<file path="src/rtl/mac_frame_accumulator.sv">
// Frame accumulator: sums FRAME_LEN accepted products and hands each frame sum out via a valid/ready register.
// Build option: define MAC_ACC_SATURATE_EN to clamp the running sum on overflow instead of wrapping.
module mac_frame_accumulator #(
  parameter int IN_W      = 16,
  parameter int ACC_W     = 24,
  parameter int FRAME_LEN = 8,
  parameter int SIGNED    = 1
) (
  input  logic                             clk,
  input  logic                             rst,
  input  logic                             in_valid,
  output logic                             in_ready,
  input  logic [IN_W-1:0]                  in_data,
  input  logic                             clear,
  output logic                             out_valid,
  input  logic                             out_ready,
  output logic [ACC_W-1:0]                 acc_out,
  output logic                             out_ovf,
  output logic [$clog2(FRAME_LEN+1)-1:0]   count
);

  localparam int CNT_W = $clog2(FRAME_LEN + 1);
  localparam logic [CNT_W-1:0] LAST_CNT = CNT_W'(FRAME_LEN - 1);

  typedef enum logic {IDLE, ACCUM} state_t;

  state_t           state_reg;
  logic [ACC_W-1:0] acc_reg;
  logic             fovf_reg;

  logic [ACC_W-1:0] ext_data;
  logic [ACC_W-1:0] base;
  logic [ACC_W:0]   sum_full;
  logic [ACC_W-1:0] sum_wrap;
  logic [ACC_W-1:0] acc_next;
  logic             carry_msb;
  logic             add_ovf;
  logic             accept;
  logic             last;

  generate
    if (ACC_W > IN_W) begin : g_ext
      if (SIGNED != 0) begin : g_sext
        assign ext_data = {{(ACC_W-IN_W){in_data[IN_W-1]}}, in_data};
      end else begin : g_zext
        assign ext_data = {{(ACC_W-IN_W){1'b0}}, in_data};
      end
    end else begin : g_noext
      assign ext_data = in_data;
    end
  endgenerate

  // A frame's first sample loads rather than adds, so the stale sum never leaks in.
  assign base      = (state_reg == IDLE) ? '0 : acc_reg;
  assign sum_full  = {1'b0, base} + {1'b0, ext_data};
  assign sum_wrap  = sum_full[ACC_W-1:0];
  assign carry_msb = sum_wrap[ACC_W-1] ^ base[ACC_W-1] ^ ext_data[ACC_W-1];

  generate
    if (SIGNED != 0) begin : g_sovf
      // Two's-complement overflow: carry into the sign bit differs from carry out of it.
      assign add_ovf = sum_full[ACC_W] ^ carry_msb;
    end else begin : g_uovf
      assign add_ovf = sum_full[ACC_W] & (carry_msb | ~carry_msb);
    end
  endgenerate

`ifdef MAC_ACC_SATURATE_EN
  logic [ACC_W-1:0] sat_val;
  generate
    if (SIGNED != 0) begin : g_ssat
      // Both operands share a sign on overflow, so base's sign gives the direction.
      assign sat_val = base[ACC_W-1] ? {1'b1, {(ACC_W-1){1'b0}}} : {1'b0, {(ACC_W-1){1'b1}}};
    end else begin : g_usat
      assign sat_val = '1;
    end
  endgenerate
  assign acc_next = add_ovf ? sat_val : sum_wrap;
`else
  assign acc_next = sum_wrap;
`endif

  // Only registered state feeds in_ready, keeping out_ready off the input path.
  assign in_ready = !(out_valid && (count == LAST_CNT));
  assign accept   = in_valid & in_ready & ~clear;
  assign last     = accept && (count == LAST_CNT);

  always_ff @(posedge clk) begin
    if (rst) begin
      state_reg <= IDLE;
      acc_reg   <= '0;
      fovf_reg  <= 1'b0;
      count     <= '0;
      acc_out   <= '0;
      out_ovf   <= 1'b0;
      out_valid <= 1'b0;
    end else begin
      if (last) begin
        out_valid <= 1'b1;
        acc_out   <= acc_next;
        out_ovf   <= fovf_reg | add_ovf;
      end else if (out_valid && out_ready) begin
        out_valid <= 1'b0;
      end

      if (clear) begin
        state_reg <= IDLE;
        acc_reg   <= '0;
        fovf_reg  <= 1'b0;
        count     <= '0;
      end else if (accept) begin
        acc_reg <= acc_next;
        if (last) begin
          state_reg <= IDLE;
          fovf_reg  <= 1'b0;
          count     <= '0;
        end else begin
          state_reg <= ACCUM;
          fovf_reg  <= fovf_reg | add_ovf;
          count     <= count + 1'b1;
        end
      end
    end
  end

endmodule

</file>
<file path="config.mk">
export PLATFORM = asap7
export DESIGN_NAME = mac_frame_accumulator
export DESIGN_NICKNAME = d
export VERILOG_FILES = /design/src/rtl/mac_frame_accumulator.sv
export SDC_FILE = /design/constraint.sdc
export NUM_CORES = 1
export LEC_CHECK = 0
export BUFFER_PORTS_ARGS = -buffer_cell BUFx4_ASAP7_75t_R
export CORE_UTILIZATION = 35
export CORNER = TC
export CTS_CLUSTER_DIAMETER = 15
export DETAILED_ROUTE_END_ITERATION = 10
export PLACE_DENSITY_LB_ADDON = 0.12
export SETUP_SLACK_MARGIN = 30.0
export SYNTH_ARGS = -nofsm -noshare
export SYNTH_HDL_FRONTEND = slang
export SYNTH_SLANG_ARGS = --single-unit
</file>
<file path="constraint.sdc">
# times in ps, capacitances in fF
create_clock -name clk -period 1210 [get_ports clk]
set_clock_uncertainty 5 [all_clocks]
set_input_delay 242 -clock clk [delete_from_list [all_inputs] [get_ports clk]]
set_output_delay 242 -clock clk [all_outputs]
set_load 10 [all_outputs]
</file>
==> key figures, run 1 <==
STA
  • Final setup viols: 0
  • Worst Tran Pin Value: 285 ps
  • Fmax: 1.76 GHz
  • Setup WS post-layout: 641 ps
  • Final period util: 47.0%
  • Setup TNS: 0 ps
  • Min Tclk post-route: 569 ps
  • Slew Viols, Final: 0
  • Max-slew headroom: 10.8%
  • RSZ-0062 raised after global routing: false
  • Fin. Hold Viols: 0

Power and ir drop
  • Worst vdd ir: 0.000617 V
  • Leakage: 0.0664 µW
  • Cell Pwr Density: 1670 nW/µm²

Global routing
  • Vias in the first global route: 4392
  • Largest net degree at the start of global routing: 53
  • First-pass GRT wire length: 2.30 mm
  • GRT Overall Usage: 7.27%
  • Total congestion overflow: 0

Die
  • Chip Width: 15.7 µm
  • Die Height: 15.7 µm
  • Die area: 247 µm²
  • # IOs: 52
  • Effective utilization at floorplan: 35.7%
  • # rows: 50
  • CORE AREA: 184 µm²

Clocking
  • H-tree Lvls: 2
  • CTS tree: built
  • PostCTS Resize Cnt: 0
  • Clock transition at path regs: 33 ps
  • Postcts setup bufs: 0
  • CTS max path bufs: 2
  • Hold_buf cts: 0
  • Clock sinks: 56
  • Worst-skew pair later-pin latency: 63 ps
  • Root buf cell: BUFx4
  • CTS Buf Count: 5

Setup path
  • Arrival @ worst endpoint: 616 ps
  • Critical Path RT: 1257 ps
  • Setup Crit Path Kind: primary input to flop
  • Crit end category: flop
  • Crit path max fanout: 35
  • Worst setup SP type: primary input

Route
  • Final ANT Viol Nets: 0
  • Routed wire length: 1.45 mm
  • DRC Markers: 0
  • Pre-antenna DRT Iters: 4
  • Via/cell ratio: 7.10
  • WL/cell: 2.16 µm
  • Initial drt markers: 79
  • Via count: 4746

Cells and area
  • Final Cell Area: 72.0 µm²
  • Diode count: 0
  • Final core occ: 39.0%
  • NumNets Final: 589
  • Area growth syn-to-layout: 9.47%
  • Final Instance Count excl. Fillers: 668
  • Fraction of layout cells with a size suffix above 1: 39.8%

Synthesis
  • Syn nets: 571
  • Cell count after synthesis: 549
  • Complex-gate fraction of the synthesized area: 30.2%
  • Avg Inst Size Synth: 0.120 µm²
  • XOR/XNOR Fraction of Synth Area: 12.3%
  • Library cells used by synthesis: 43
  • Seq cells post-synth: 56
  • Synth area leader: DFFHQNx1
  • Synth area leaders: DFFHQNx1, OA211x2, XNOR2x2, NAND2x1, AO21x1
  • Top FF cell, synth: DFFHQNx1
  • Synthesized area: 65.8 µm²
  • Post-synthesis sequential area ratio: 24.8%
  • Simple-gate share of the synthesized area: 22.1%
  • Area share of the largest cell type after synthesis: 24.8%
  • Async S/R FF share, synth: 0%
  • Synth warnings: 1
  • Largest family of logic cells by synthesized area: compound AO/OA/AOI/OAI gates
  • Adder-cell share of the synthesized area: 0.909%

Outcome
  • Status: complete, no violations

Min path
  • Hold WC Path Type: flop to flop

Place
  • Pre-CTS WS: 573 ps
  • # port buffers: 51
  • Placed insts: 660
  • Final GP Congestion: 0.545
  • Placed cell area: 70.6 µm²
  • Hpwl dp: 1.09 mm

Job
  • Count of max-cap constraint violations: 0
==> power by group <==
| part | switching [µW] | internal, µW |
|---|---|---|
| Clock | 20.9 | 17.1 |
| Sequential | 1.99 | 55.6 |
| Combinational | 12.9 | 12.0 |
==> critical path: stages <==
cell	delay (ps)
BUFx4	32
NAND2x1	95
OR3x1	154
OR2x2	58
OA211x2	27
==> metal layers <==
metal	vias up	wire length (µm)	track usage, %
M7	-	0	0
M6	0	0	0
M5	0	30	1.62
M4	27	84	1.75
M3	193	672	13.9
M2	2616	657	18.0
M1	1910	-	-
==> Yosys cell counts (9+ instances only) <==
master and count:
OR2x2 23, NAND2x1 41, OA211x2 46, AND3x1 11, AND2x2 19, INVx1 65, OAI21x1 23, NOR2x1 29
OA21x2 13, OR3x1 19, AOI21x1 16, OR4x1 11, XNOR2x2 30, AO21x1 37, AND4x1 9, DFFHQNx1 56
BUFx2 33, XOR2x2 15
==> cells in the final DEF, fill, tap and decap left out, types with 3 or more instances in the layout <==
cell type	synthesis	routed
INVx1	65	65
BUFx4	0	56
DFFHQNx1	56	55
OA211x2	46	46
NAND2x1	41	41
AO21x1	37	37
XNOR2x2	30	30
NOR2x1	29	29
OR2x2	23	23
OAI21x1	23	23
AND2x2	19	19
OR3x1	19	19
AOI21x1	16	16
XOR2x2	15	15
OA21x2	13	13
OR4x1	11	11
AND3x1	11	11
AND4x1	9	9
AO221x1	5	5
AO32x1	5	5
AO22x1	4	4
OA31x2	4	4
XNOR2x1	4	4
MAJx2	3	3
OA33x2	3	3
AOI221x1	3	3
==> through the flow <==
step | hold slack [ps] | total power, µW
detailed placement | 53.3 | 85.1
CTS | 52.3 | 121
global placement | 51.8 | 85.1
floorplan | 49.1 | 81.8
finish | 51.9 | 121
global route | 55.9 | 124
==> cell type report <==
type / instances / area, µm²
multi-input cells: 386 / 43.1
repair buffers: 52 / 5.29
fillers: 924 / 112
flip-flops and latches: 56 / 16.3
clock inverters: 2 / 0.452
inverters: 66 / 2.90
clock buffers: 6 / 0.948
well taps: 100 / 2.92
==> logic make-up after synthesis <==
kind of cell | count (synthesis)
AND/OR/NAND/NOR | 163
adder cells (fa/ha/maj) | 4
XOR/XNOR | 50
AO/OA/AOI/OAI | 169
flip-flops | 56
buffers and inverters | 107
==> path summary, 6_finish.rpt <==
check | startpoint | end | slack, ps | depth (start not counted)
worst max-delay path | in_valid | acc_out[0]$_SDFFE_PP0P_ | 641 | 5
worst min register to register | fovf_reg$_SDFFE_PP0P_ | fovf_reg$_SDFFE_PP0P_ | 52 | 1
worst max register to register | count[2]$_SDFFE_PP0P_ | acc_out[0]$_SDFFE_PP0P_ | 672 | 6
worst min-delay path | fovf_reg$_SDFFE_PP0P_ | fovf_reg$_SDFFE_PP0P_ | 52 | 1
No activity file was read; power rests on OpenSTA's default activity.
==> run 2: changes to the inputs <==
- clock period: 1210 -> 525 ps (I/O delays scaled with it)
==> key figures, run 2 (synthesis gave the netlist of run 1 again) <==
Power and ir drop
  • Cell Pwr Density: 3860 nW/µm²
  • Leakage: 0.0674 µW
  • Worst vdd ir: 0.00148 V

STA
  • Final period util: 86.6%
  • Setup TNS: 0 ps
  • Worst Tran Pin Value: 173 ps
  • Min Tclk post-route: 455 ps
  • Fin Hold WS: 50.5 ps
  • Fmax: 2.20 GHz
  • Final setup viols: 0
  • RSZ-0062 raised after global routing: false
  • Fin. Hold Viols: 0
  • Max-slew headroom: 45.9%
  • Slew Viols, Final: 0

Cells and area
  • NumNets Final: 595
  • Diode count: 0
  • Most common cell after layout, fill and taps aside: INVx1
  • Register Area: 16.3 µm²
  • Area of the multi-input gates: 43.1 µm²
  • Area growth syn-to-layout: 10.3%
  • Fraction of layout cells with a size suffix above 1: 40.4%
  • Commonest non-fill, non-tap cells in the layout: INVx1, BUFx4, DFFHQNx1, OA211x2, NAND2x1
  • Fill cell count: 967

Route
  • Via/cell ratio: 7.21
  • WL/cell: 2.21 µm
  • Max Used Layer: M5
  • Initial drt markers: 106
  • Pre-antenna DRT Iters: 2
  • DRC Markers: 0
  • Via count: 4860
  • Final ANT Viol Nets: 0
  • M3 routed WL: 713 µm
  • M4 WL: 86 µm
  • Routed wire length: 1.49 mm
  • M2 Wirelength: 656 µm

Min path
  • Hold WC Path Type: flop to flop
  • Hold_sp: fovf_reg$_SDFFE_PP0P_
  • Min-Delay Endpoint: fovf_reg$_SDFFE_PP0P_
  • WHS Path Cells: 1

Die
  • # IOs: 52
  • # rows: 50
  • Chip Width: 15.7 µm
  • Die area: 247 µm²
  • Die Height: 15.7 µm
  • Effective utilization at floorplan: 35.7%
  • CORE AREA: 184 µm²

Place
  • # port buffers: 51
  • Final GP Congestion: 0.542
  • Hpwl dp: 1.11 mm

Global routing
  • Largest net degree at the start of global routing: 28
  • Vias in the first global route: 4455
  • Total congestion overflow: 0
  • GRT Overall Usage: 7.36%
  • First-pass GRT wire length: 2.32 mm

Setup path
  • Setup Crit Path Kind: flop to flop
  • FF-to-FF path depth: 10
  • Critical Path RT: 583 ps
  • Reg2reg setup slack: 70 ps
  • Crit end category: flop
  • R2R Path Start: state_reg$_SDFFE_PP0P_
  • Worst setup SP type: flop
  • Reg2Reg Capture Point: acc_reg[22]$_SDFFE_PP0P_
  • Crit path max fanout: 27
  • Arrival @ worst endpoint: 513 ps

Clocking
  • Clock sinks: 56
  • H-tree Lvls: 2
  • Root buf cell: BUFx4
  • CTS Buf Count: 5
  • PostCTS Resize Cnt: 0
  • Hold_buf cts: 0
  • Clock transition at path regs: 35 ps
  • Worst-skew pair later-pin latency: 64 ps
  • CTS tree: built
  • Postcts setup bufs: 0
  • CTS max path bufs: 2

Job
  • Count of max-cap constraint violations: 0

Outcome
  • Status: complete, no violations
## run 2: cell count changes in the layout (fill, tap and decap cells not counted)
cell | before | now
BUFx3 | 1 | 7
## run 2: layout make-up
type,count,area share [%]
multi-input combinational,386,59.5
inverter,66,4.00
timing repair buffer,58,8.02
clock buffer,6,1.31
tap,100,4.02
clock inverter,2,0.623
sequential,56,22.5
## run 2: metal layers
metal	up-vias	GRT usage [%]
M7	-	0
M6	0	0
M5	0	1.37
M4	31	1.92
M3	180	14.9
M2	2726	17.3
M1	1923	-
## run 2: worst max-delay path by stage
stage	startpoint	to	slack [ps]	cells after the start
global route	state_reg$_SDFFE_PP0P_	acc_reg[22]$_SDFFE_PP0P_	55	10
floorplan	state_reg$_SDFFE_PP0P_	acc_reg[22]$_SDFFE_PP0P_	47	15
finish	state_reg$_SDFFE_PP0P_	acc_reg[22]$_SDFFE_PP0P_	70	10
global placement	in_data[0]	acc_reg[22]$_SDFFE_PP0P_	59	12
CTS	state_reg$_SDFFE_PP0P_	acc_reg[22]$_SDFFE_PP0P_	70	10
detailed placement	in_data[0]	acc_reg[22]$_SDFFE_PP0P_	57	12
## run 2: per-stage QoR
stage / std cells / total power (µW) / utilization (%) / setup WS, ps / instance area (µm²)
floorplan: 549 / 189 / - / 47.3 / 65.8
global placement: 666 / 197 / 38.6 / 59.4 / 71.1
detailed placement: 666 / 197 / 38.6 / 56.7 / 71.1
CTS: 674 / 282 / 39.3 / 69.8 / 72.5
global route: 674 / 289 / 39.3 / 55.2 / 72.5
finish: 674 / 280 / 39.3 / 70.2 / 72.5
## run 2: worst max-delay path, stage by stage (launching register included)
cell	delay, ps
DFFHQNx2	79
BUFx3	49
OR3x1	48
AND2x2	26
OA33x2	41
AO221x1	38
OAI21x1	21
AND3x1	36
OA31x2	30
XNOR2x2	36
OA211x2	31
## run 2: power breakdown
group,leakage (µW),internal [µW],switching (µW)
clock network,0.00162,39.4,49.6
registers,0.0124,128,4.59
logic,0.0533,28.1,30.3
total,0.0674,196,84.5
==> run 3: changes to the inputs <==
- RECOVER_POWER: default -> 25
- clock period: 525 -> 425 ps (I/O delays scaled with it)
==> key figures, run 3 (synthesis gave the netlist of run 1 again) <==
Setup path
  • Crit path max fanout: 4
  • Reg2Reg Capture Point: acc_reg[22]$_SDFFE_PP0P_
  • Worst setup SP type: flop
  • Crit end category: flop
  • Largest stage delay, worst path: 79 ps
  • Arrival @ worst endpoint: 478 ps
  • Beginning of the critical path: state_reg$_SDFFE_PP0P_
  • CP top delay family: compound AO/OA/AOI/OAI gates
  • Setup Crit Path Kind: flop to flop
  • CP max-delay cell: DFFHQNx2
  • Reg2reg setup slack: 2 ps
  • R2R Path Start: state_reg$_SDFFE_PP0P_
  • Worst path buffer plus inverter count: 0
  • Crit-path cells: NOR2x1 -> NAND2x1 -> FAx1 -> OR2x2 -> OA211x2 -> AOI21x1 -> OA211x2 -> OAI21x1 -> AND3x2 -> OA31x2 -> XNOR2x2 -> OA211x2
  • Critical Path RT: 480 ps
  • FF-to-FF path depth: 12
  • CP most frequent cell: OA211x2

Place
  • Hpwl dp: 1.12 mm
  • Final GP Congestion: 0.562
  • # port buffers: 51
  • Placed insts: 680
  • Placed cell area: 72.5 µm²
  • Pre-CTS WS: -8.44 ps

STA
  • Slew Viols, Final: 0
  • Fin. Hold Viols: 0
  • Final setup viols: 0
  • Fmax: 2.36 GHz
  • Setup WS post-layout: 1.76 ps
  • RSZ-0062 raised after global routing: true
  • Max-slew headroom: 43.0%
  • Min Tclk post-route: 423 ps
  • Worst Tran Pin Value: 182 ps
  • Final period util: 99.6%

Die
  • # rows: 50
  • Chip Width: 15.7 µm
  • CORE AREA: 184 µm²
  • # IOs: 52
  • Effective utilization at floorplan: 35.7%
  • Die Height: 15.7 µm
  • Die area: 247 µm²

Power and ir drop
  • Clock power share: 31.2%
  • Worst vdd ir: 0.00146 V
  • Leakage: 0.0718 µW
  • Sw Share: 30.1%
  • Sequential share of power: 46.8%
  • Comb pwr share: 22.0%
  • P_sw: 105 µW
  • Cell Pwr Density: 4660 nW/µm²
  • P_int: 244 µW

Cells and area
  • Commonest non-fill, non-tap cells in the layout: INVx1, DFFHQNx1, OA211x2, NAND2x1
  • NumNets Final: 621
  • Diode count: 0
  • Area of the multi-input gates: 43.4 µm²
  • Fraction of layout cells with a size suffix above 1: 43.7%
  • Fill cell count: 986
  • Most common cell after layout, fill and taps aside: INVx1
  • Final Cell Area: 75.0 µm²
  • Area growth syn-to-layout: 14.1%
  • Final Instance Count excl. Fillers: 700
  • Register Area: 16.3 µm²

Route
  • Final ANT Viol Nets: 0
  • Routed wire length: 1.54 mm
  • Via count: 5073
  • Initial drt markers: 118
  • WL/cell: 2.20 µm
  • Via/cell ratio: 7.25
  • DRC Markers: 0
  • Pre-antenna DRT Iters: 4

Clocking
  • Worst-skew pair later-pin latency: 64 ps
  • CTS tree: built
  • H-tree Lvls: 2
  • CTS Buf Count: 5
  • CTS max path bufs: 2
  • Clock sinks: 56
  • Clock transition at path regs: 36 ps
  • Root buf cell: BUFx4

Global routing
  • Total congestion overflow: 0
  • GRT Overall Usage: 7.38%
  • Largest net degree at the start of global routing: 40
  • First-pass GRT wire length: 2.33 mm
  • Vias in the first global route: 4566

Min path
  • Min-Delay Endpoint: out_valid$_SDFFE_PP0P_
  • WHS Path Cells: 2
  • Hold WC Path Type: primary input to flop
  • Hold_sp: rst

Outcome
  • Status: complete, no violations

Job
  • Count of max-cap constraint violations: 0
## run 3: repair_timing
item	in CTS	in global routing
resized for setup	4	8
hold buffers	0	0
pin swaps	6	26
setup endpoints to repair	23	27
gates cloned	0	1
setup buffers	1	10
## run 3: stage by stage
stage / power, µW / hold WS (ps) / TNS (ps) / util [%]
after floorplan: 234 / 49.1 / -183 / -
after global placement: 245 / 50.9 / -29.3 / 39.3
after detailed placement: 245 / 51.7 / -44.9 / 39.3
after CTS: 351 / 35.7 / 0 / 40.2
after global routing: 359 / 35.2 / -13.9 / 40.7
final: 350 / 39.1 / 0 / 40.7
## run 3: how the worst max path moves through the flow
stage / endpoint / depth (start not counted)
floorplan: acc_reg[22]$_SDFFE_PP0P_ / 15
global placement: acc_reg[22]$_SDFFE_PP0P_ / 12
detailed placement: acc_reg[22]$_SDFFE_PP0P_ / 12
CTS: acc_reg[22]$_SDFFE_PP0P_ / 10
global route: acc_reg[22]$_SDFFE_PP0P_ / 12
finish: acc_reg[22]$_SDFFE_PP0P_ / 12
## run 3: worst register-to-register path: stages, from the launching register on
cell,delay [ps]
DFFHQNx2,79
NOR2x1,23
NAND2x1,18
FAx1,33
OR2x2,30
OA211x2,27
AOI21x1,14
OA211x2,37
OAI21x1,23
AND3x2,37
OA31x2,28
XNOR2x2,36
OA211x2,32
## run 3: area by class of cell
class	count	area share (%)
clock inverters	2	0.583
well taps	100	3.89
inverters	66	3.91
flip-flops and latches	56	21.8
multi-input cells	386	57.9
clock buffers	6	1.26
repair buffers	84	10.7
## run 3: power groups by stage
stage               registers (µW)  clock network [µW]  logic (µW)
finish                         164                 109        76.9
global route                   164                 115        80.3
CTS                            164                 112        75.2
detailed placement             171                   0        74.7
global placement               171                   0        74.7
floorplan                      169                   0        65.3
## run 3: routing by layer
layer,wire (µm),GRT usage [%],vias to the layer above
M5,41,1.70,0
M1,-,-,1976
M2,686,18.1,2850
M3,732,14.4,207
M7,0,0,-
M4,82,1.52,40
M6,0,0,0
